This run uses the IHP SG13G2 PDK with a modified .lib file. The gates' delay, capacitance and power values were changed, so the results differ from those of the original IHP SG13G2. The other PDK files (.lef, .gds, wire RC) are unchanged.

--- src/rtl/fir_pkg.sv ---
// Shared definitions for the FIR multiply-accumulate stage: state encoding,
// default widths and writeback saturation limits.
package fir_pkg;

  localparam int FIR_DATA_W  = 8;
  localparam int FIR_ADDR_W  = 3;
  localparam int FIR_GUARD_W = 4;
  localparam int FIR_ACC_W   = 2 * FIR_DATA_W + FIR_GUARD_W;

  typedef enum logic [1:0] {
    IDLE = 2'd0,
    MULT = 2'd1,
    ACC  = 2'd2,
    WB   = 2'd3
  } macStateT;

  // Signed writeback range limits used when saturation is enabled
  localparam logic [FIR_DATA_W-1:0] SAT_MAX = 8'h7F;
  localparam logic [FIR_DATA_W-1:0] SAT_MIN = 8'h80;

endpackage

--- src/rtl/fir_mac_unit_multiplier.sv ---
// Unsigned shift-add multiplier for operand magnitudes. The top module
// drives one step per cycle and supplies its down-counter; ready marks the
// step taken while the counter is at zero, i.e. the last one.
// The magnitude of the most negative operand needs DATA_W+1 bits, so the
// inputs are one bit wider than the data path. Bit DATA_W of the multiplier
// is folded in at load time (preloading mcand << DATA_W), leaving DATA_W
// steps for the remaining bits.
module shift_add_multiplier
  import fir_pkg::*;
#(
  parameter int DATA_W = FIR_DATA_W,
  parameter int CNT_W  = $clog2(FIR_DATA_W)
) (
  input  logic                  clk,
  input  logic                  rst,
  input  logic                  load,
  input  logic                  step,
  input  logic [CNT_W-1:0]      count,
  input  logic [DATA_W:0]       mcandIn,
  input  logic [DATA_W:0]       mplierIn,
  output logic [2*DATA_W+1:0]   product,
  output logic                  ready
);

  localparam int MAG_W  = DATA_W + 1;
  localparam int PROD_W = 2 * MAG_W;

  logic [PROD_W-1:0] mcandR;
  logic [PROD_W-1:0] productR;
  logic [DATA_W-1:0] mplierR;

  // Load operands, then add the shifted multiplicand for each set multiplier bit
  always_ff @(posedge clk or posedge rst) begin
    if (rst) begin
      mcandR   <= '0;
      mplierR  <= '0;
      productR <= '0;
    end else if (load) begin
      mcandR   <= {{MAG_W{1'b0}}, mcandIn};
      mplierR  <= mplierIn[DATA_W-1:0];
      productR <= mplierIn[DATA_W] ? ({{MAG_W{1'b0}}, mcandIn} << DATA_W) : '0;
    end else if (step) begin
      if (mplierR[0]) begin
        productR <= productR + mcandR;
      end
      mcandR  <= mcandR << 1;
      mplierR <= mplierR >> 1;
    end
  end

  assign ready   = step && (count == {CNT_W{1'b0}});
  assign product = productR;

endmodule

--- src/rtl/fir_mac_unit.sv ---
// Multi-cycle signed multiply-accumulate stage for the FIR datapath.
// Operands come from the register-file read ports; the accumulated result
// is written back through registered regWrite/writeRegister/writeData,
// held stable for the whole WB cycle because the register file writes on
// the falling edge.
// Optional build macro: FIR_MAC_SATURATE_EN -- when defined, writeData is
// clamped to the signed DATA_W range instead of wrapping.
module fir_mac_unit
  import fir_pkg::*;
#(
  parameter int DATA_W    = FIR_DATA_W,
  parameter int ADDR_W    = FIR_ADDR_W,
  parameter int GUARD_W   = FIR_GUARD_W,
  parameter int FRAC_BITS = 0
) (
  input  logic                          clk,
  input  logic                          rst,
  input  logic                          start,
  input  logic                          clearAcc,
  input  logic [DATA_W-1:0]             operandA,
  input  logic [DATA_W-1:0]             operandB,
  input  logic [ADDR_W-1:0]             destRegister,
  output logic                          busy,
  output logic                          done,
  output logic                          regWrite,
  output logic [ADDR_W-1:0]             writeRegister,
  output logic [DATA_W-1:0]             writeData,
  output logic [2*DATA_W+GUARD_W-1:0]   accOut
);

  localparam int ACC_W  = 2 * DATA_W + GUARD_W;
  localparam int MAG_W  = DATA_W + 1;
  localparam int PROD_W = 2 * MAG_W;
  localparam int CNT_W  = $clog2(DATA_W);

  macStateT state, nextState;

  logic               accept, mulStep, doAcc, idleClear, mulReady;
  logic [CNT_W-1:0]   countR;
  logic               signR, clearR;
  logic [ADDR_W-1:0]  destR;
  logic [MAG_W-1:0]   magA, magB;
  logic [PROD_W-1:0]  mulProduct;
  logic [ACC_W-1:0]   accR, accNext, prodExt, prodSigned;
  logic [DATA_W-1:0]  wbData;
  logic               busyR, doneR, regWriteR;
  logic [ADDR_W-1:0]  writeRegR;
  logic [DATA_W-1:0]  writeDataR;

  // Two's-complement magnitude, one bit wider so -2^(DATA_W-1) is representable
  function automatic logic [MAG_W-1:0] magOf(input logic [DATA_W-1:0] v);
    logic [MAG_W-1:0] ext;
    ext = {v[DATA_W-1], v};
    if (ext[MAG_W-1]) begin
      return (~ext) + {{DATA_W{1'b0}}, 1'b1};
    end else begin
      return ext;
    end
  endfunction

  assign magA = magOf(operandA);
  assign magB = magOf(operandB);

  shift_add_multiplier #(
    .DATA_W (DATA_W),
    .CNT_W  (CNT_W)
  ) uMult (
    .clk      (clk),
    .rst      (rst),
    .load     (accept),
    .step     (mulStep),
    .count    (countR),
    .mcandIn  (magA),
    .mplierIn (magB),
    .product  (mulProduct),
    .ready    (mulReady)
  );

  // State register
  always_ff @(posedge clk or posedge rst) begin
    if (rst) begin
      state <= IDLE;
    end else begin
      state <= nextState;
    end
  end

  // Next-state logic and per-state control strobes
  always_comb begin
    nextState = state;
    accept    = 1'b0;
    mulStep   = 1'b0;
    doAcc     = 1'b0;
    idleClear = 1'b0;
    case (state)
      IDLE: begin
        if (start) begin
          accept    = 1'b1;
          nextState = MULT;
        end else if (clearAcc) begin
          idleClear = 1'b1;
          nextState = IDLE;
        end else begin
          nextState = IDLE;
        end
      end
      MULT: begin
        mulStep = 1'b1;
        if (mulReady) begin
          nextState = ACC;
        end else begin
          nextState = MULT;
        end
      end
      ACC: begin
        doAcc     = 1'b1;
        nextState = WB;
      end
      WB: begin
        nextState = IDLE;
      end
      default: begin
        nextState = IDLE;
      end
    endcase
  end

  // Multiply step counter: DATA_W-1 down to 0 while in MULT
  always_ff @(posedge clk or posedge rst) begin
    if (rst) begin
      countR <= '0;
    end else if (accept) begin
      countR <= CNT_W'(DATA_W - 1);
    end else if (mulStep && (countR != {CNT_W{1'b0}})) begin
      countR <= countR - CNT_W'(1);
    end
  end

  // Capture sign, destination and clear mode when an operation is accepted
  always_ff @(posedge clk or posedge rst) begin
    if (rst) begin
      signR  <= 1'b0;
      clearR <= 1'b0;
      destR  <= '0;
    end else if (accept) begin
      signR  <= operandA[DATA_W-1] ^ operandB[DATA_W-1];
      clearR <= clearAcc;
      destR  <= destRegister;
    end
  end

  // Apply the sign to the magnitude product and form the new accumulator
  always_comb begin
    prodExt = {{(ACC_W-PROD_W){1'b0}}, mulProduct};
    if (signR) begin
      prodSigned = (~prodExt) + {{(ACC_W-1){1'b0}}, 1'b1};
    end else begin
      prodSigned = prodExt;
    end
    if (clearR) begin
      accNext = prodSigned;
    end else begin
      accNext = accR + prodSigned;
    end
  end

`ifdef FIR_MAC_SATURATE_EN
  localparam logic signed [ACC_W-1:0] SAT_HI = ACC_W'($signed(SAT_MAX));
  localparam logic signed [ACC_W-1:0] SAT_LO = ACC_W'($signed(SAT_MIN));
  logic signed [ACC_W-1:0] accShift;

  // Writeback slice clamped to the signed DATA_W range
  always_comb begin
    accShift = $signed(accNext) >>> FRAC_BITS;
    if (accShift > SAT_HI) begin
      wbData = SAT_MAX;
    end else if (accShift < SAT_LO) begin
      wbData = SAT_MIN;
    end else begin
      wbData = accShift[DATA_W-1:0];
    end
  end
`else
  // Writeback slice taken straight from the accumulator (wraps)
  always_comb begin
    wbData = accNext[FRAC_BITS+DATA_W-1:FRAC_BITS];
  end
`endif

  // Accumulator and registered status/writeback outputs
  always_ff @(posedge clk or posedge rst) begin
    if (rst) begin
      accR       <= '0;
      busyR      <= 1'b0;
      doneR      <= 1'b0;
      regWriteR  <= 1'b0;
      writeRegR  <= '0;
      writeDataR <= '0;
    end else begin
      if (accept) begin
        busyR <= 1'b1;
      end else if (state == WB) begin
        busyR <= 1'b0;
      end
      if (doAcc) begin
        accR       <= accNext;
        doneR      <= 1'b1;
        regWriteR  <= (destR != {ADDR_W{1'b0}});
        writeRegR  <= destR;
        writeDataR <= wbData;
      end else if (state == WB) begin
        doneR      <= 1'b0;
        regWriteR  <= 1'b0;
        writeRegR  <= '0;
        writeDataR <= '0;
      end else if (idleClear) begin
        accR <= '0;
      end
    end
  end

  assign busy          = busyR;
  assign done          = doneR;
  assign regWrite      = regWriteR;
  assign writeRegister = writeRegR;
  assign writeData     = writeDataR;
  assign accOut        = accR;

endmodule

--- config.mk ---
export PLATFORM = ihp-sg13g2
export DESIGN_NAME = fir_mac_unit
export DESIGN_NICKNAME = d
export VERILOG_FILES = /design/src/rtl/fir_pkg.sv /design/src/rtl/fir_mac_unit_multiplier.sv /design/src/rtl/fir_mac_unit.sv
export SDC_FILE = /design/constraint.sdc
export NUM_CORES = 1
export LEC_CHECK = 0
export ABC_AREA = 0
export BUFFER_PORTS_ARGS = -buffer_cell sg13g2_buf_2
export CAP_MARGIN = 15
export CELL_PAD_IN_SITES_DETAIL_PLACEMENT = 0
export CELL_PAD_IN_SITES_GLOBAL_PLACEMENT = 2
export CORE_MARGIN = 30
export CORE_UTILIZATION = 39
export DETAILED_ROUTE_END_ITERATION = 10
export GPL_TIMING_DRIVEN = 0
export LIB_FILES = /design/modified/sg13g2_stdcell_typ_1p20V_25C.lib
export PLACE_DENSITY = 0.83
export SYNTH_ARGS = -nofsm -noshare
export SYNTH_HDL_FRONTEND = slang
export SYNTH_SLANG_ARGS = --single-unit
--- constraint.sdc ---
create_clock -name clk -period 3.2 [get_ports clk]
set_clock_uncertainty 0.05 [all_clocks]
set_input_delay 0.16 -clock clk [delete_from_list [all_inputs] [get_ports clk]]
set_output_delay 0.16 -clock clk [all_outputs]
set_load 0.01 [all_outputs]
--- ihp-sg13g2_excerpts/config.mk ---
# From ihp-sg13g2/config.mk (excerpt)
# A value set with ?= is a default, which the design's own settings replace.
export DONT_USE_CELLS += \
sg13g2_lgcp_1 \
sg13g2_sighold \
sg13g2_slgcp_1 \
sg13g2_dfrbp_2
export CORE_MARGIN ?= 17.5
export PLACE_DENSITY ?= 0.65
export MIN_ROUTING_LAYER    ?= Metal2
export MAX_ROUTING_LAYER    ?= Metal5
--- ihp-sg13g2_excerpts/tech.lef ---
# From ihp-sg13g2/lef/sg13g2_tech.lef (excerpt)
LAYER Metal2
  TYPE ROUTING ;
  DIRECTION VERTICAL ;
  PITCH 0.48 ;
  WIDTH 0.20 ;
END Metal2
LAYER Metal3
  TYPE ROUTING ;
  DIRECTION HORIZONTAL ;
  PITCH 0.42 ;
  WIDTH 0.20 ;
END Metal3
LAYER Metal4
  TYPE ROUTING ;
  DIRECTION VERTICAL ;
  PITCH 0.48 ;
  WIDTH 0.20 ;
END Metal4
LAYER Metal5
  TYPE ROUTING ;
  DIRECTION HORIZONTAL ;
  PITCH 0.42 ;
  WIDTH 0.20 ;
END Metal5
# From ihp-sg13g2/lef/sg13g2_stdcell.lef (excerpt)
SITE CoreSite
  CLASS CORE ;
  SIZE 0.48 BY 3.78 ;
END CoreSite
--- ihp-sg13g2_excerpts/setRC.tcl ---
# From ihp-sg13g2/setRC.tcl (excerpt)
# kohm/um and pF/um, for estimates until the routed wires are extracted.
set_layer_rc -layer Metal2 -resistance 2.53519E-03 -capacitance 1.69121E-04
set_layer_rc -layer Metal3 -resistance 1.54329E-03 -capacitance 1.82832E-04
set_layer_rc -layer Metal4 -resistance 6.31424E-04 -capacitance 1.66454E-04
set_layer_rc -layer Metal5 -resistance 6.84051E-04 -capacitance 8.57431E-05
set_wire_rc -signal -resistance 2.07259E-03 -capacitance 1.73072E-04
set_wire_rc -clock -resistance 2.48603E-03 -capacitance 1.44812E-04
--- ihp-sg13g2_excerpts/modified/cells.lib ---
/* modified .lib: these are not the original PDK's values */
/* Excerpt of the modified library that the flow read. Cells: for some kinds of gate, the type with
   the most total area after synthesis of run 1. It also covers part of the worst setup path after
   synthesis of run 1. Delay tables are given for some arcs of that path, cut to the rows and
   columns near its slews and loads. Where several tables fit an arc's edges, the slowest sets its
   delay; tables that set no delay on this path are left out. The other tables are samples, cut to
   their first index points. Other cells, attributes and tables are omitted. */
/* /design/modified/sg13g2_stdcell_typ_1p20V_25C.lib (modified) */
library (sg13g2_stdcell_typ_1p20V_25C) {
  delay_model : table_lookup;
  capacitive_load_unit (1,pf);
  leakage_power_unit : "1pW";
  time_unit : "1ns";
  voltage_unit : "1V";
  nom_voltage : 1.2;
  power_lut_template (POWER_7x7ds1) {
    variable_1 : input_transition_time;
    variable_2 : total_output_net_capacitance;
  }
  lu_table_template (TIMING_DELAY_7x7ds1) {
    variable_1 : input_net_transition;
    variable_2 : total_output_net_capacitance;
  }
  power_lut_template (passive_POWER_7x1ds1) {
    variable_1 : input_transition_time;
  }
  cell (sg13g2_a21oi_1) {
    area : 9.072;
    cell_leakage_power : 145.386;
    pin (Y) {
      direction : "output";
      function : "!((A1*A2)+B1)";
    }
    pin (A1) {
      direction : "input";
      capacitance : 0.00415921;
      rise_capacitance : 0.00412057;
      fall_capacitance : 0.00419785;
    }
    pin (A2) {
      direction : "input";
      capacitance : 0.0042083;
      rise_capacitance : 0.00427223;
      fall_capacitance : 0.00414436;
    }
    pin (B1) {
      direction : "input";
      capacitance : 0.00397204;
      rise_capacitance : 0.00406934;
      fall_capacitance : 0.00387475;
    }
  }
  cell (sg13g2_a22oi_1) {
    area : 10.8486;
    pin (Y) {
      direction : "output";
      function : "!((A1*A2)+(B1*B2))";
      timing () {
        related_pin : "B2";
        timing_sense : negative_unate;
        timing_type : combinational;
        when : "(A1 * !A2)";
        cell_rise (TIMING_DELAY_7x7ds1) {
          index_1 ("0.0186, 0.0966");
          index_2 ("0.001, 0.0234");
          values ( \
            "0.0537645, 0.199421", \
            "0.0843901, 0.238318" \
          );
        }
      }
    }
    pin (A1) {
      direction : "input";
      capacitance : 0.00428298;
      rise_capacitance : 0.00425119;
      fall_capacitance : 0.00431478;
    }
    pin (A2) {
      direction : "input";
      capacitance : 0.00427205;
      rise_capacitance : 0.00434294;
      fall_capacitance : 0.00420118;
    }
    pin (B1) {
      direction : "input";
      capacitance : 0.00419226;
      rise_capacitance : 0.00438157;
      fall_capacitance : 0.00400297;
    }
    pin (B2) {
      direction : "input";
      capacitance : 0.00416124;
      rise_capacitance : 0.00424873;
      fall_capacitance : 0.00407376;
    }
  }
  cell (sg13g2_and2_1) {
    area : 9.072;
    cell_leakage_power : 246.322;
    pin (X) {
      direction : "output";
      function : "(A*B)";
      timing () {
        related_pin : "A";
        timing_sense : positive_unate;
        timing_type : combinational;
        cell_rise (TIMING_DELAY_7x7ds1) {
          index_1 ("0.0186, 0.0966, 0.174");
          index_2 ("0.001, 0.0234");
          values ( \
            "0.0576788, 0.117521", \
            "0.0856839, 0.146373", \
            "0.104062, 0.16547" \
          );
        }
      }
    }
    pin (A) {
      direction : "input";
      capacitance : 0.00292394;
      rise_capacitance : 0.00292603;
      fall_capacitance : 0.00292185;
    }
    pin (B) {
      direction : "input";
      capacitance : 0.00291654;
      rise_capacitance : 0.00297792;
      fall_capacitance : 0.00285515;
    }
  }
  cell (sg13g2_buf_1) {
    area : 7.2576;
    cell_leakage_power : 216.221;
    pin (X) {
      direction : "output";
      function : "A";
    }
    pin (A) {
      direction : "input";
      capacitance : 0.00312348;
      rise_capacitance : 0.00316397;
      fall_capacitance : 0.00308299;
    }
  }
  cell (sg13g2_buf_8) {
    area : 23.5872;
    pin (X) {
      direction : "output";
      function : "A";
      timing () {
        related_pin : "A";
        timing_sense : positive_unate;
        timing_type : combinational;
        cell_fall (TIMING_DELAY_7x7ds1) {
          index_1 ("0.0186, 0.0966");
          index_2 ("0.001, 0.1872, 0.312");
          values ( \
            "0.0491718, 0.100296, 0.128156", \
            "0.0781544, 0.130222, 0.158129" \
          );
        }
      }
    }
    pin (A) {
      direction : "input";
      capacitance : 0.0118208;
      rise_capacitance : 0.0120182;
      fall_capacitance : 0.0116234;
    }
  }
  cell (sg13g2_dfrbpq_1) {
    area : 48.9888;
    cell_leakage_power : 990.401;
    pin (Q) {
      direction : "output";
      function : "IQ";
      timing () {
        related_pin : "CLK";
        timing_sense : non_unate;
        timing_type : rising_edge;
        cell_fall (TIMING_DELAY_7x7ds1) {
          index_1 ("0.0186, 0.0966");
          index_2 ("0.001, 0.0234");
          values ( \
            "0.104914, 0.1422", \
            "0.130488, 0.16786" \
          );
        }
      }
    }
    pin (CLK) {
      direction : "input";
      capacitance : 0.00384986;
      rise_capacitance : 0.0041274;
      fall_capacitance : 0.00352605;
      internal_power () {
        rise_power (passive_POWER_7x1ds1) {
          index_1 ("0.0186, 0.0966");
          values ( \
            "0.0115991, 0.0111935" \
          );
        }
      }
    }
    pin (D) {
      direction : "input";
      capacitance : 0.00197327;
      rise_capacitance : 0.00195925;
      fall_capacitance : 0.00198731;
    }
    pin (RESET_B) {
      direction : "input";
      capacitance : 0.00707046;
      rise_capacitance : 0.00708426;
      fall_capacitance : 0.00705895;
    }
    ff (IQ,IQN) {
      clear : "RESET_B'";
      clocked_on : "CLK";
      next_state : "D";
    }
  }
  cell (sg13g2_inv_1) {
    area : 5.4432;
    cell_leakage_power : 96.3949;
    pin (Y) {
      direction : "output";
      function : "!(A)";
      timing () {
        related_pin : "A";
        timing_sense : negative_unate;
        timing_type : combinational;
        cell_rise (TIMING_DELAY_7x7ds1) {
          index_1 ("0.0186, 0.0966");
          index_2 ("0.001, 0.0234, 0.039");
          values ( \
            "0.0197421, 0.081501, 0.123012", \
            "0.0382401, 0.122284, 0.165448" \
          );
        }
      }
    }
    pin (A) {
      direction : "input";
      capacitance : 0.00410045;
      rise_capacitance : 0.00417446;
      fall_capacitance : 0.00402647;
    }
  }
  cell (sg13g2_mux2_1) {
    area : 18.144;
    cell_leakage_power : 431.093;
    pin (X) {
      direction : "output";
      function : "(!S*A0)+(S*A1)";
      timing () {
        related_pin : "A0";
        timing_sense : positive_unate;
        timing_type : combinational;
        cell_rise (TIMING_DELAY_7x7ds1) {
          index_1 ("0.0186, 0.0966");
          index_2 ("0.001, 0.0234");
          values ( \
            "0.0987584, 0.187037", \
            "0.143152, 0.231846" \
          );
        }
      }
    }
    pin (A0) {
      direction : "input";
      capacitance : 0.00386496;
      rise_capacitance : 0.00392398;
      fall_capacitance : 0.00380593;
    }
    pin (A1) {
      direction : "input";
      capacitance : 0.00400961;
      rise_capacitance : 0.00406839;
      fall_capacitance : 0.00395082;
    }
    pin (S) {
      direction : "input";
      capacitance : 0.00701993;
      rise_capacitance : 0.00708426;
      fall_capacitance : 0.0069556;
    }
  }
  cell (sg13g2_nand2_1) {
    area : 7.2576;
    cell_leakage_power : 151.929;
    pin (Y) {
      direction : "output";
      function : "!(A*B)";
    }
    pin (A) {
      direction : "input";
      capacitance : 0.00277049;
      rise_capacitance : 0.00281053;
      fall_capacitance : 0.00273045;
    }
    pin (B) {
      direction : "input";
      capacitance : 0.002859;
      rise_capacitance : 0.00297219;
      fall_capacitance : 0.00274579;
    }
  }
  cell (sg13g2_nand4_1) {
    area : 10.8864;
    pin (Y) {
      direction : "output";
      function : "!(A*B*C*D)";
      timing () {
        related_pin : "C";
        timing_sense : negative_unate;
        timing_type : combinational;
        cell_fall (TIMING_DELAY_7x7ds1) {
          index_1 ("0.0186, 0.0966");
          index_2 ("0.001, 0.0234");
          values ( \
            "0.0633518, 0.205691", \
            "0.083872, 0.229682" \
          );
        }
      }
    }
    pin (A) {
      direction : "input";
      capacitance : 0.00275619;
      rise_capacitance : 0.00278637;
      fall_capacitance : 0.002726;
    }
    pin (B) {
      direction : "input";
      capacitance : 0.00288993;
      rise_capacitance : 0.0029827;
      fall_capacitance : 0.00279714;
    }
    pin (C) {
      direction : "input";
      capacitance : 0.00290791;
      rise_capacitance : 0.00301288;
      fall_capacitance : 0.00280293;
    }
    pin (D) {
      direction : "input";
      capacitance : 0.00287937;
      rise_capacitance : 0.00299642;
      fall_capacitance : 0.00276232;
    }
  }
  cell (sg13g2_nor2_1) {
    area : 7.2576;
    cell_leakage_power : 121.068;
    pin (Y) {
      direction : "output";
      function : "!(A+B)";
      timing () {
        related_pin : "B";
        timing_sense : negative_unate;
        timing_type : combinational;
        cell_fall (TIMING_DELAY_7x7ds1) {
          index_1 ("0.0186, 0.0966, 0.174");
          index_2 ("0.001, 0.0234, 0.039");
          values ( \
            "0.0173316, 0.0582551, 0.0854867", \
            "0.0341252, 0.094627, 0.124181", \
            "0.0430894, 0.121784, 0.156569" \
          );
        }
      }
    }
    pin (A) {
      direction : "input";
      capacitance : 0.00361841;
      rise_capacitance : 0.00358449;
      fall_capacitance : 0.00365232;
    }
    pin (B) {
      direction : "input";
      capacitance : 0.00347368;
      rise_capacitance : 0.0035614;
      fall_capacitance : 0.00338595;
    }
  }
  cell (sg13g2_o21ai_1) {
    area : 9.072;
    cell_leakage_power : 252.014;
    pin (Y) {
      direction : "output";
      function : "!((A1+A2)*B1)";
      timing () {
        related_pin : "A1";
        timing_sense : negative_unate;
        timing_type : combinational;
        cell_rise (TIMING_DELAY_7x7ds1) {
          index_1 ("0.0966, 0.174, 0.3294");
          index_2 ("0.001, 0.0234, 0.039");
          values ( \
            "0.108697, 0.291876, 0.414586", \
            "0.129828, 0.323492, 0.446651", \
            "0.159805, 0.381354, 0.509684" \
          );
        }
      }
      internal_power () {
        related_pin : "B1";
        rise_power (POWER_7x7ds1) {
          index_1 ("0.0186, 0.0966");
          index_2 ("0.001, 0.0234, 0.039");
          values ( \
            "0.00172614, 0.00224959, 0.00224182", \
            "0.00156982, 0.00200902, 0.00204874" \
          );
        }
      }
    }
    pin (A1) {
      direction : "input";
      capacitance : 0.00495618;
      rise_capacitance : 0.00509234;
      fall_capacitance : 0.00482001;
    }
    pin (A2) {
      direction : "input";
      capacitance : 0.00491068;
      rise_capacitance : 0.00518548;
      fall_capacitance : 0.00463588;
    }
    pin (B1) {
      direction : "input";
      capacitance : 0.00471816;
      rise_capacitance : 0.00485044;
      fall_capacitance : 0.00458587;
    }
  }
  cell (sg13g2_or3_1) {
    area : 12.7008;
    cell_leakage_power : 203.611;
    pin (X) {
      direction : "output";
      function : "(A+B+C)";
    }
    pin (A) {
      direction : "input";
      capacitance : 0.0025164;
      rise_capacitance : 0.00252667;
      fall_capacitance : 0.00250615;
    }
    pin (B) {
      direction : "input";
      capacitance : 0.0024518;
      rise_capacitance : 0.00248745;
      fall_capacitance : 0.00241615;
    }
    pin (C) {
      direction : "input";
      capacitance : 0.00233099;
      rise_capacitance : 0.00242441;
      fall_capacitance : 0.00223758;
    }
  }
  cell (sg13g2_or4_1) {
    area : 14.5152;
    pin (X) {
      direction : "output";
      function : "(A+B+C+D)";
      timing () {
        related_pin : "C";
        timing_sense : positive_unate;
        timing_type : combinational;
        cell_fall (TIMING_DELAY_7x7ds1) {
          index_1 ("0.0966, 0.174");
          index_2 ("0.001, 0.0234, 0.039");
          values ( \
            "0.188028, 0.27356, 0.314353", \
            "0.208966, 0.295336, 0.336178" \
          );
        }
      }
    }
    pin (A) {
      direction : "input";
      capacitance : 0.00251021;
      rise_capacitance : 0.00252299;
      fall_capacitance : 0.00249744;
    }
    pin (B) {
      direction : "input";
      capacitance : 0.00242224;
      rise_capacitance : 0.00245628;
      fall_capacitance : 0.0023882;
    }
    pin (C) {
      direction : "input";
      capacitance : 0.00239046;
      rise_capacitance : 0.00243991;
      fall_capacitance : 0.00234102;
    }
    pin (D) {
      direction : "input";
      capacitance : 0.00231082;
      rise_capacitance : 0.00241197;
      fall_capacitance : 0.00220967;
    }
  }
  cell (sg13g2_xnor2_1) {
    area : 14.5152;
    cell_leakage_power : 216.191;
    pin (Y) {
      direction : "output";
      function : "!(A^B)";
      timing () {
        related_pin : "B";
        timing_sense : positive_unate;
        timing_type : combinational;
        when : "A";
        cell_fall (TIMING_DELAY_7x7ds1) {
          index_1 ("0.0186, 0.0966");
          index_2 ("0.001, 0.0234");
          values ( \
            "0.0640265, 0.145239", \
            "0.0925226, 0.175883" \
          );
        }
      }
      internal_power () {
        related_pin : "B";
        rise_power (POWER_7x7ds1) {
          index_1 ("0.0186, 0.0966, 0.174");
          index_2 ("0.001, 0.0234, 0.039");
          values ( \
            "0.00771602, 0.00768395, 0.0075089", \
            "0.00738895, 0.00754187, 0.00750471", \
            "0.00739436, 0.00755539, 0.00750205" \
          );
        }
      }
    }
    pin (A) {
      direction : "input";
      capacitance : 0.00601532;
      rise_capacitance : 0.00605083;
      fall_capacitance : 0.0059798;
    }
    pin (B) {
      direction : "input";
      capacitance : 0.00544449;
      rise_capacitance : 0.00546728;
      fall_capacitance : 0.0054217;
    }
  }
}
Results with the modified .lib:
**After elaboration in Yosys (flattened, before gate mapping)**

Index checks and enable logic that the tools add are counted.

- Word-level logic and storage cells: 77
- Output and inout bits: 34
- Bits of input ports: 23
- Register bits after elaboration: 88

- Reduce and logical (&&, ||, !) cells: 14
- Equal/unequal tests: 4
- $add $sub $neg: 6
- Bitwise gates (word level): 4
- Muxes and demuxes: 35

Operators with widths:

| operator | count |
|---|---|
| $mux 20 | 5 |
| $mux 18 | 5 |
| $mux 8 | 4 |
| $add 20x1->20 const B | 1 |
| $add 20x20->20 | 1 |
| $not 18->20 | 1 |
| $add 18x18->18 | 1 |
| $add 9x1->9 const B | 2 |
| $mux 9 | 2 |
| $not 9->9 | 2 |
| $mux 17 | 1 |
| $mux 1 | 12 |
| $mux 3 | 4 |
| $reduce_bool 2->1 | 6 |
| $pmux 2 s4 | 1 |
| $reduce_bool 3->1 | 2 |
| $eq 2x2->1 const B | 2 |
| $reduce_and 2->1 | 2 |
| $logic_not 3->1 | 1 |
| $sub 3x1->3 const B | 1 |
| $eq 2x1->1 const B | 1 |
| $logic_and 1x1->1 | 2 |
| $logic_not 2->1 | 1 |
| $mux 2 | 1 |
| other kinds (2) | 2 |

**Depth between registers and ports, before layout**

Gate-level depths: netlist of run 1.

- Depth after elaboration: 6
- Gate-level depth with buffers: 16
- Mapped depth without buffers: 14

**Hierarchy**

From an unflattened synthesis of run 1, not the netlist that was laid out.

- Cells, all modules: 927
- Area total of the unflattened synthesis: 12,575.0 um^2

Modules (own cells, without submodules):

| module | instances | sequential area each (um^2) | area an instance (um^2) | cells each |
|---|---|---|---|---|
| fir_mac_unit | 1 | 2,155.5 | 7,645.4 | 581 |
| shift_add_multiplier | 1 | 2,155.5 | 4,929.6 | 346 |

**Worst setup path after synthesis of run 1**

OpenSTA, ideal clock, no wires.

- Kind: register -> register
- Start: reg uMult.productR[1], in the netlist uMult.product[1]
- End: reg uMult.productR[15], in the netlist uMult.product[15]
- Cell stages (with the launch flop): 16
- Clock period less this slack: 2,543 ps
- Slack: 657 ps
- Buffers on the path: 1
- Arrival: 2,412 ps
- Path through: dfrbpq_1 > buf_8 > a21oi_2 > a221oi_1 > o21ai_1 > a221oi_1 > or4_1 > a221oi_1 > a21o_1 > nand4_1 > a21o_1 > a22oi_1 > nor2_1 > xnor2_1 > a21o_1 > a21o_1

- Word-level cells in the longest chain between the ends: 4

Ends and longest elaborated chain:

| what | line | source |
|---|---|---|
| start, declared | fir_mac_unit_multiplier.sv:29 | `logic [PROD_W-1:0] productR;` |
| start signal, assigned | fir_mac_unit_multiplier.sv:41 | `productR <= mplierIn[DATA_W] ? ({{MAG_W{1'b0}}, mcandIn} << DATA_W) : '0;` |
| start signal, assigned | fir_mac_unit_multiplier.sv:44 | `productR <= productR + mcandR;` |
| $add 18x18->18 | fir_mac_unit_multiplier.sv:44 |  |
| $mux 18 | fir_mac_unit_multiplier.sv:43 | `if (mplierR[0]) begin` |
| $mux 18 | fir_mac_unit_multiplier.sv:42 | `end else if (step) begin` |
| $mux 18 | fir_mac_unit_multiplier.sv:38 | `end else if (load) begin` |

Every way passes these cells. The select of a mux whose other input is x is not followed.
A chain may end at the register's enable or synchronous reset.

**Worst setup path in the final report of run 1**

- Start: reg uMult.productR[1], in the netlist uMult.product[1]
- End: reg uMult.productR[17], in the netlist uMult.product[17]

Same word-level chain as after synthesis.

**Use of the excerpt's cells after synthesis of run 1**

Instances and area:

| cell | count | area of all instances (um^2) |
|---|---|---|
| dfrbpq_1 | 88 | 4,311.0 |
| o21ai_1 | 121 | 1,097.7 |
| xnor2_1 | 58 | 841.9 |
| nand2_1 | 93 | 675.0 |
| a21oi_1 | 58 | 526.2 |
| nor2_1 | 69 | 500.8 |
| buf_1 | 54 | 391.9 |
| inv_1 | 51 | 277.6 |
| a22oi_1 | 24 | 260.4 |
| and2_1 | 25 | 226.8 |
| nand4_1 | 18 | 196.0 |
| buf_8 | 8 | 188.7 |
| mux2_1 | 9 | 163.3 |
| or3_1 | 9 | 114.3 |
| or4_1 | 4 | 58.1 |
| types not in the excerpt (18) | 205 | 2,277.1 |
| all cells | 894 | 12,106.6 |

**Slew, load and delay along the worst setup path after synthesis of run 1**

OpenSTA, ideal clock, no wires.

- Kind: register -> register
- Clock arrival at the launching flip-flop: 0.0000 ns

Arc by arc:

| cell | arc | transitions | slew at the input (ns) | output load (pF) | arc delay (ns) | output arrival (ns) |
|---|---|---|---|---|---|---|
| dfrbpq_1 | CLK->Q | rise->fall | 0.0000 | 0.0116 | 0.1165 | 0.1165 |
| buf_8 | A->X | fall->fall | 0.0306 | 0.0442 | 0.0655 | 0.1820 |
| a21oi_2 | B1->Y | fall->rise | 0.0252 | 0.0094 | 0.0744 | 0.2564 |
| a221oi_1 | A2->Y | rise->fall | 0.0736 | 0.0102 | 0.1332 | 0.3897 |
| o21ai_1 | A1->Y | fall->rise | 0.1191 | 0.0177 | 0.2540 | 0.6436 |
| a221oi_1 | B1->Y | rise->fall | 0.2408 | 0.0136 | 0.2050 | 0.8486 |
| or4_1 | C->X | fall->fall | 0.1666 | 0.0069 | 0.2296 | 1.0782 |
| a221oi_1 | A1->Y | fall->rise | 0.0546 | 0.0172 | 0.2926 | 1.3708 |
| a21o_1 | A2->X | rise->rise | 0.3141 | 0.0030 | 0.2000 | 1.5708 |
| nand4_1 | C->Y | rise->fall | 0.0378 | 0.0114 | 0.1346 | 1.7054 |
| a21o_1 | A2->X | fall->fall | 0.1283 | 0.0069 | 0.1739 | 1.8793 |
| a22oi_1 | B2->Y | fall->rise | 0.0440 | 0.0107 | 0.1280 | 2.0073 |
| nor2_1 | B->Y | rise->fall | 0.1439 | 0.0054 | 0.0537 | 2.0611 |
| xnor2_1 | B->Y | fall->fall | 0.0372 | 0.0072 | 0.0933 | 2.1544 |
| a21o_1 | A2->X | fall->fall | 0.0582 | 0.0038 | 0.1370 | 2.2914 |
| a21o_1 | A2->X | fall->fall | 0.0332 | 0.0020 | 0.1202 | 2.4116 |

- Arrival: 2.4116 ns
- Required time: 3.0682 ns
- Slack: 0.6566 ns

Results with the modified .lib:
==> results_dict.tcl, run 1 <==
set metrics [dict create \
    switching_share_pct 38.45 \
    dieArea_um2 55790 \
    post-place-ws_ns 0.07176 \
    clkPwrFrac_pct 19.9 \
    drt_iter0_markers 342 \
    drt-metal2-wl_um 15350 \
    drv_fanout 1 \
    arrival_ns 3.18 \
    clk_pin_slew_ns 0.03 \
    layout_common_cells "121 x buf_1, 121 x o21ai_1, 93 x nand2_1" \
    grt_max_degree 17 \
    required_ns 3.34 \
    drc 0 \
    drv_cap 0 \
    worst_slack_ns 0.1665 \
    vdd_drop_max_v 0.01324 \
    cts_root_buffer "buf_8" \
    port_buffers 54 \
    cp-end-kind "register" \
    status "finished with violations" \
    grt_pass1_wl_um 44830 \
    cts_max_path_buffers 2 \
    dp_hpwl_um 23190 \
    avgRoutedWirePerCell_um 27.60 \
    synth_area_um2 12110 \
    num_antenna_cells 0 \
    cp_max_fo 8 \
    hold_class "input pin to register" \
    fin_nets 1070 \
    final_util_pct 46.05 \
    fillers 1920 \
    numPlacedInstances 1011 \
    die_y_um 236.2 \
    area_growth_pct 16.18 \
    power.switching_mw 2.836 \
    tap_cells 0 \
    pwr-share-comb_pct 47.2 \
    synthCells 894 \
    grt_pass1_vias 6682 \
    antenna_found_initial 0 \
    final_max_slew_viol_count 0 \
    ant_nets 0 \
    yosysSeqAreaShare_pct 35.61 \
    io_pins 57 \
    metal4_length_um 668 \
    worstSetupPathType "register to register" \
    core_area_um2 30550 \
    fmax_ghz 0.3297 \
    finalCriticalPeriod_ns 3.033 \
    setup-tns-final_ns 0 \
    cts_tree "done" \
    worstSetupStartpointType "register" \
    gr-total-overflow 0 \
    cts.sinks 88 \
    avgSynthCellArea_um2 13.54 \
    hold_violations 0 \
    synth_cell_type_count 33 \
    wl_metal3_um 13050 \
    vias 6582 \
    p_seq_share_pct 32.8 \
    ys_seq_elements 88 \
    worst_pin_slew_ns 0.3791 \
    start_util_pct 39.64 \
    rows 46 \
    htreeDepth 4 \
    violations "fanout limit" \
    power_density_nw_per_um2 524.4 \
    drt_wl_total_um 29070 \
    drive_above_1_share_pct 8.832 \
    cts_made_buffers 17 \
    place_congestion 0.4829 \
    dieWidth_um 236.2 \
    whs_ns 0.02860 \
    internal_power_mw 4.539 \
    syn-num-nets 917 \
    track_usage_pct 7.065 \
    ys.warnings.count 1 \
    avgViaCountPerCell 6.251 \
    min_period_over_period_pct 94.80 \
    setup_viol 0 \
    synth-main-ff-cell "dfrbpq_1" \
    cellLeakagePower_nw 1695 \
    slew_headroom_pct 84.88 \
    rsz0062_at_grt "no" \
    instances_no_fill 1053 \
    drt_pass1_iterations 5 \
    worstSkewPairLatency_ns 0.28 \
]
## worst max-delay path, stage by stage (launching register included)
cell and delay, ns:
dfrbpq_1 0.13, buf_8 0.06, buf_1 0.15, nand3_1 0.15, a221oi_1 0.28, o21ai_1 0.27
a221oi_1 0.38, or4_1 0.19, a221oi_1 0.10, buf_2 0.10, a21o_1 0.13, nand4_1 0.08
a21o_1 0.16, a22oi_1 0.12, nor4_1 0.32, o21ai_1 0.15, nand3b_1 0.06, nand4_1 0.07
## per-layer routing
metal | part of all wire [%] | GRT usage [%] | up-vias
Metal2 | 53 | 17.34 | 3015
Metal5 | 0 | 0 | -
Metal4 | 2.3 | 0 | 0
Metal3 | 45 | 11.53 | 109
Metal1 | - | - | 3458
## through the flow
stage | power (mW) | area (um2)
6_report | 7.377 | 14070
5_1_grt | 7.853 | 14070
4_1_cts | 7.381 | 13900
3_5_place_dp | 5.892 | 13050
3_3_place_gp | 5.716 | 12600
2_1_floorplan | 4.902 | 12110
## cells in the mapped netlist, drive strengths merged, types with 23 or more instances
master,n,area share (%)
nor2,69,4.1
inv,51,2.3
dfrbpq,88,36
nand2,93,5.6
nor2b,23,1.7
and2,25,1.9
o21ai,121,9.1
xnor2,58,7.0
a21oi,59,4.5
buf,68,5.5
nand3,38,2.8
nor3,29,2.2
a22oi,24,2.2
## registers in the layout, summed over array words and instances, names as in the netlist
register / cells
signR: 1
writeData: 8
state: 2
regWrite: 1
countR: 3
uMult.mcandR: 18
accOut: 20
clearR: 1
uMult.product: 18
busy: 1
writeRegister: 3
destR: 3
uMult.mplierR: 8
done: 1
## path summary, 6_finish.rpt
| kind | startpoint | to | slack [ns] | depth (start not counted) |
|---|---|---|---|---|
| worst max-delay path | uMult.product[1] | uMult.product[17] | 0.17 | 17 |
| worst min-delay path | destRegister[1] | destR[1] | 0.03 | 2 |
| worst max register to register | uMult.product[1] | uMult.product[17] | 0.17 | 17 |
| worst min register to register | uMult.mplierR[0] | uMult.mplierR[0] | 0.16 | 2 |
| max in group asynchronous | rst | writeData[1] | 2.20 | 6 |
| min in group asynchronous | rst | accOut[5] | 0.34 | 4 |
## kinds of logic after synthesis
family	Yosys count	share of synthesized area [%]
simple gates	359	25.90
buf+inv	119	7.808
xor+xnor	75	8.992
mux	10	1.664
compound gates	243	20.03
flops	88	35.61
## power groups by stage
stage,clock [mW],sequential [mW],combinational [mW]
2_1_floorplan,0,2.41,2.49
3_3_place_gp,0,2.45,3.27
3_5_place_dp,0,2.44,3.45
4_1_cts,1.49,2.43,3.46
5_1_grt,1.54,2.47,3.84
6_report,1.47,2.42,3.48
## layout make-up
class	count	area (um2)	area share, %
multi-input cells	687	6851	48.70
flip-flops and latches	88	4311	30.65
repair buffers	134	1167	8.294
clock buffers	17	749.3	5.327
plain buffers	68	667.7	4.747
inverters	51	277.6	1.973
clock inverters	8	43.55	0.3096
## timing repair
action                                  4_1_cts  5_1_grt
hold buffers                                  3        7
setup buffers                                 0        7
gates resized for setup                       0        0
endpoints found under the setup margin        0        5
endpoints found under the hold margin         3        7
Note: power is estimated with default switching activity, not from simulation.
==> run 2: changes to the inputs <==
- HOLD_SLACK_MARGIN: not set -> 0.05
- SETUP_SLACK_MARGIN: not set -> 0.5
Results with the modified .lib:
==> results_dict.tcl, run 2 (synthesis gave the netlist of run 1 again) <==
set metrics [dict create \
    reg2reg_setup_slack_ns 0.63 \
    vias 6725 \
    cts_made_buffers 17 \
    htreeDepth 4 \
    hold_violations 0 \
    worstSetupStartpointType "register" \
    drc 0 \
    cts_max_path_buffers 2 \
    vdd_drop_max_v 0.01195 \
    tap_cells 0 \
    drt_iter0_markers 342 \
    grt_max_degree 17 \
    layout_common_cells "133 x buf_1, 121 x o21ai_1, 93 x nand2_1" \
    gr-total-overflow 0 \
    r2r-end "uMult.product[16]" \
    antenna_found_initial 0 \
    drt_pass1_iterations 4 \
    final_max_slew_viol_count 0 \
    finalCriticalPeriod_ns 2.567 \
    grt_pass1_wl_um 45530 \
    area_growth_pct 19.59 \
    instances_no_fill 1085 \
    ant_nets 0 \
    drt_wl_total_um 29540 \
    holdPathStages 3 \
    worstSkewPairLatency_ns 0.28 \
    critPathTopFamily "compound AO/OA/AOI/OAI gates" \
    numPlacedInstances 1011 \
    port_buffers 54 \
    required_ns 3.34 \
    min_period_over_period_pct 80.23 \
    arrival_ns 2.71 \
    dieArea_um2 55790 \
    start_util_pct 39.64 \
    rows 46 \
    avgViaCountPerCell 6.198 \
    cts_tree "done" \
    worst_pin_slew_ns 0.3637 \
    track_usage_pct 7.163 \
    cp_num_cells 20 \
    cellLeakagePower_nw 1667 \
    cp_max_fo 8 \
    cp-end-kind "register" \
    place_congestion 0.4829 \
    fin_nets 1102 \
    fmax_ghz 0.3895 \
    grt_pass1_vias 6800 \
    status "finished with violations" \
    die_y_um 236.2 \
    clk_pin_slew_ns 0.02 \
    setup_viol 0 \
    cts.sinks 88 \
    r2r_start "uMult.product[1]" \
    crit_chain "buf_8 > buf_2 > a21oi_2 > a221oi_1 > o21ai_1 > buf_2 > buf_1 > a21oi_2 > or4_1 > a221oi_1 > a21o_1 > nand4_1 > buf_2 > a21o_1 > a22oi_1 > buf_1 > nor3_1 > nand2b_2 > a221oi_1 > o21ai_1" \
    final_common_cell "buf_1" \
    avgRoutedWirePerCell_um 27.23 \
    drv_fanout 1 \
    dieWidth_um 236.2 \
    min-delay-start "start" \
    hold_class "input pin to register" \
    largest_reg_flops 20 \
    cp_num_buf_inv 6 \
    rr_worst_depth 20 \
    rsz0062_at_grt "yes" \
    worstSetupPathType "register to register" \
    critPathMaxStageDelay_ns 0.22 \
    worst_path_max_delay_cell "a221oi_1" \
    power_density_nw_per_um2 519.3 \
    core_area_um2 30550 \
    drv_cap 0 \
    drive_above_1_share_pct 10.69 \
    cts_root_buffer "buf_8" \
    hold_end "state[0]" \
    setup-tns-final_ns 0 \
    io_pins 57 \
    final_util_pct 47.40 \
    slew_headroom_pct 85.49 \
    num_antenna_cells 0 \
    violations "fanout limit" \
    dp_hpwl_um 23190 \
]
run 2: tightest hold or removal path, stage by stage:
cell	delay, ns
buf_2	0.07
o21ai_1	0.09
o21ai_1	0.05
run 2: area by class of cell:
class	instances	area, um2
fill	1898	16070
multi-input combinational	687	6929
sequential	88	4311
timing repair buffer	166	1499
clock buffer	17	749.3
buffer	68	669.5
inverter	51	277.6
clock inverter	8	43.55
run 2: metal layers:
layer   share of wire, %  wire, um  vias to the layer above  track usage (%)
Metal3                44     13110                      122            11.57
Metal4               2.3       669                        0                0
Metal5                 0         0                        -                0
Metal1                 -         -                     3528                -
Metal2                53     15760                     3075            17.72
run 2: how the worst max path moves through the flow:
stage	from	endpoint	slack (ns)
3_3_place_gp	uMult.product[1]	uMult.product[15]	0.21
5_1_grt	uMult.product[1]	uMult.product[15]	0.47
3_5_place_dp	uMult.product[1]	uMult.product[15]	0.07
6_report	uMult.product[1]	uMult.product[16]	0.63
2_1_floorplan	uMult.product[1]	uMult.product[15]	0.66
4_1_cts	uMult.product[1]	uMult.product[15]	0.50
run 2: repair_timing:
item / CTS / global route
gates cloned: 0 / 0
pin swaps: 11 / 21
endpoints found under the hold margin: 20 / 0
hold buffers: 19 / 0
setup endpoints to repair: 14 / 9
resized for setup: 2 / 16
setup buffers: 17 / 13
run 2: power breakdown:
group / switching (mW) / internal [mW] / total, mW
registers: 0.250 / 2.17 / 2.42
logic: 2.17 / 1.46 / 3.63
clock network: 0.473 / 0.994 / 1.47
run 2: stage by stage:
step	hold slack, ns	setup slack, ns	cell area (um2)	total power [mW]
finish	0.09078	0.6327	14480	7.519
detailed placement	0.1554	0.07176	13050	5.892
floorplan	0.1413	0.6566	12110	4.902
global placement	0.1490	0.2070	12600	5.716
global route	0.07332	0.4706	14480	8.001
CTS	0.06288	0.4996	14320	7.459
==> run 3: changes to the inputs <==
- ABC_AREA: 0 -> 1
- CORE_UTILIZATION: 39 -> 38
- PLACE_DENSITY: 0.83 -> 0.84
- clock period: 3.2 -> 2.4 ns (I/O delays scaled with it)
Results with the modified .lib:
==> results_dict.tcl, run 3 <==
set metrics [dict create \
    status "finished with violations" \
    violations "fanout limit" \
    reg2reg_setup_slack_ns 0.38 \
    gr-total-overflow 0 \
    yosysSeqAreaShare_pct 41.74 \
    worstSetupPathType "register to register" \
    drt_wl_total_um 23740 \
    fin_area_um2 12920 \
    rows 43 \
    critPathTopFamily "buffers and inverters" \
    start_util_pct 38.71 \
    drive_above_1_share_pct 15.56 \
    drt-metal2-wl_um 12210 \
    arrival_ns 2.17 \
    worst_path_max_delay_cell "xor2_1" \
    synthTopCellsByArea "dfrbpq_1 42%, nand2_1 14%, o21ai_1 8.7%" \
    largest_reg_flops 20 \
    cp-end-kind "register" \
    cellLeakagePower_nw 1454 \
    track_usage_pct 6.070 \
    area_growth_pct 25.10 \
    avgSynthCellArea_um2 12.88 \
    dieWidth_um 224.9 \
    holdPathStages 4 \
    drt_iter0_markers 274 \
    synth_area_um2 10330 \
    worstSkewPairLatency_ns 0.27 \
    final_common_cell "nand2_1" \
    clk_pin_slew_ns 0.02 \
    wl_metal3_um 10310 \
    cts.sinks 88 \
    cp_max_fo 7 \
    cp_num_buf_inv 22 \
    r2r-end "accOut[2]" \
    cts_max_path_buffers 2 \
    ys_seq_elements 88 \
    tap_cells 0 \
    io_pins 57 \
    synthCells 802 \
    htreeDepth 4 \
    vias 5766 \
    num_antenna_cells 0 \
    min-delay-start "operandA[5]" \
    placed_area_um2 11120 \
    drt_pass1_iterations 5 \
    synth-main-ff-cell "dfrbpq_1" \
    cts_tree "done" \
    hold_end "uMult.mcandR[7]" \
    avgViaCountPerCell 5.642 \
    power_density_nw_per_um2 758.6 \
    drv_fanout 1 \
    syn-num-nets 825 \
    grt_pass1_vias 5677 \
    grt_pass1_wl_um 36060 \
    critPathMostFrequentCell "buf_1" \
    power_mw 9.802 \
    drc 0 \
    vdd_drop_max_v 0.02115 \
    ant_nets 0 \
    drv_cap 0 \
    die_y_um 224.9 \
    synth_cell_type_count 30 \
    slew_headroom_pct 89.86 \
    hold_class "input pin to register" \
    synth_top_area_share_pct 41.74 \
    netlist_top_cells_count "194 x nand2_1, 115 x inv_1, 99 x o21ai_1, 88 x dfrbpq_1, 57 x nor2_1" \
    dieArea_um2 50570 \
    numPlacedInstances 897 \
    worstSetupStartpointType "register" \
    port_buffers 56 \
    critPathMaxStageDelay_ns 0.14 \
    ys.warnings.count 1 \
    setup_viol 0 \
    min_period_over_period_pct 84.37 \
    cts_root_buffer "buf_8" \
    final_max_slew_viol_count 0 \
    whs_ns 0.09203 \
    fmax_ghz 0.4938 \
    metal4_length_um 1224 \
    place_congestion 0.5040 \
    antenna_found_initial 0 \
    cts_made_buffers 17 \
    r2r_start "signR" \
    dp_hpwl_um 18080 \
    required_ns 2.54 \
    rsz0062_at_grt "yes" \
    instances_no_fill 1022 \
    finalCriticalPeriod_ns 2.025 \
    fin_nets 1039 \
    rr_worst_depth 29 \
    fillers 1625 \
    hold_violations 0 \
    layout_common_cells "176 x nand2_1, 132 x buf_1, 119 x inv_1" \
    worst_pin_slew_ns 0.2543 \
    avgRoutedWirePerCell_um 23.23 \
    post-synth-top-count-cell "nand2_1" \
    yosysTopAreaCell "dfrbpq_1" \
    setup-tns-final_ns 0 \
    grt_max_degree 17 \
    core_area_um2 26680 \
]
-- run 3: cells by family (layout without fill, tap and decap cells) --
| logic type | after synthesis | count (layout) | synth area share (%) |
|---|---|---|---|
| compound gates | 143 | 143 | 13.17 |
| xor+xnor | 38 | 38 | 5.340 |
| buf+inv | 140 | 360 | 8.203 |
| flops | 88 | 88 | 41.74 |
| mux | 3 | 3 | 0.5270 |
| simple gates | 390 | 390 | 31.02 |
-- run 3: what timing repair did --
item | CTS | global route
setup endpoints to repair | 10 | 26
setup buffers | 54 | 35
hold buffers | 11 | 0
pin swaps | 12 | 18
resized for setup | 21 | 29
hold endpoints to repair | 10 | 0
-- run 3: per-stage QoR --
stage | util (%) | setup WS [ns]
2_1_floorplan | - | 0.6754
3_3_place_gp | 40.62 | 0.3754
3_5_place_dp | 41.68 | 0.3015
4_1_cts | 47.12 | 0.4607
5_1_grt | 48.43 | 0.2137
6_report | 48.43 | 0.3750
-- run 3: power breakdown --
part | switching (mW) | total (mW) | internal, mW
sequential | 0.327 | 3.33 | 3.00
clock | 0.606 | 1.93 | 1.32
combinational | 2.49 | 4.55 | 2.05
total | 3.42 | 9.80 | 6.38
-- run 3: how the worst max path moves through the flow --
stage	from	end	slack [ns]	cells after the start
after floorplan	uMult.product[0]	accOut[18]	0.68	19
after global placement	uMult.product[0]	accOut[18]	0.38	19
after detailed placement	uMult.product[0]	accOut[18]	0.30	19
after CTS	uMult.product[0]	accOut[15]	0.46	24
after global routing	uMult.product[0]	accOut[15]	0.21	24
final	signR	accOut[2]	0.38	29
-- run 3: layer usage --
layer,vias to the layer above,GRT usage [%],share of wire (%)
Metal5,-,0,0
Metal4,0,0.3654,5.2
Metal3,140,9.792,43
Metal2,2562,14.66,51
Metal1,3064,-,-
-- run 3: layout make-up --
| class | count | area (um2) | share of cell area, % |
|---|---|---|---|
| clock inverter | 8 | 43.55 | 0.3370 |
| multi-input combinational | 574 | 5305 | 41.06 |
| buffer | 22 | 199.6 | 1.545 |
| sequential | 88 | 4316 | 33.40 |
| timing repair buffer | 195 | 1649 | 12.76 |
| inverter | 118 | 658.6 | 5.097 |
| clock buffer | 17 | 749.3 | 5.799 |
-- run 3: worst register-to-register path: cells and delay by family (launching register included) --
| kind | cells | stage delay (ns) |
|---|---|---|
| XOR/XNOR | 3 | 0.35 |
| buffers and inverters | 22 | 1.21 |
| flip-flops | 1 | 0.13 |
| AND/OR/NAND/NOR | 4 | 0.23 |
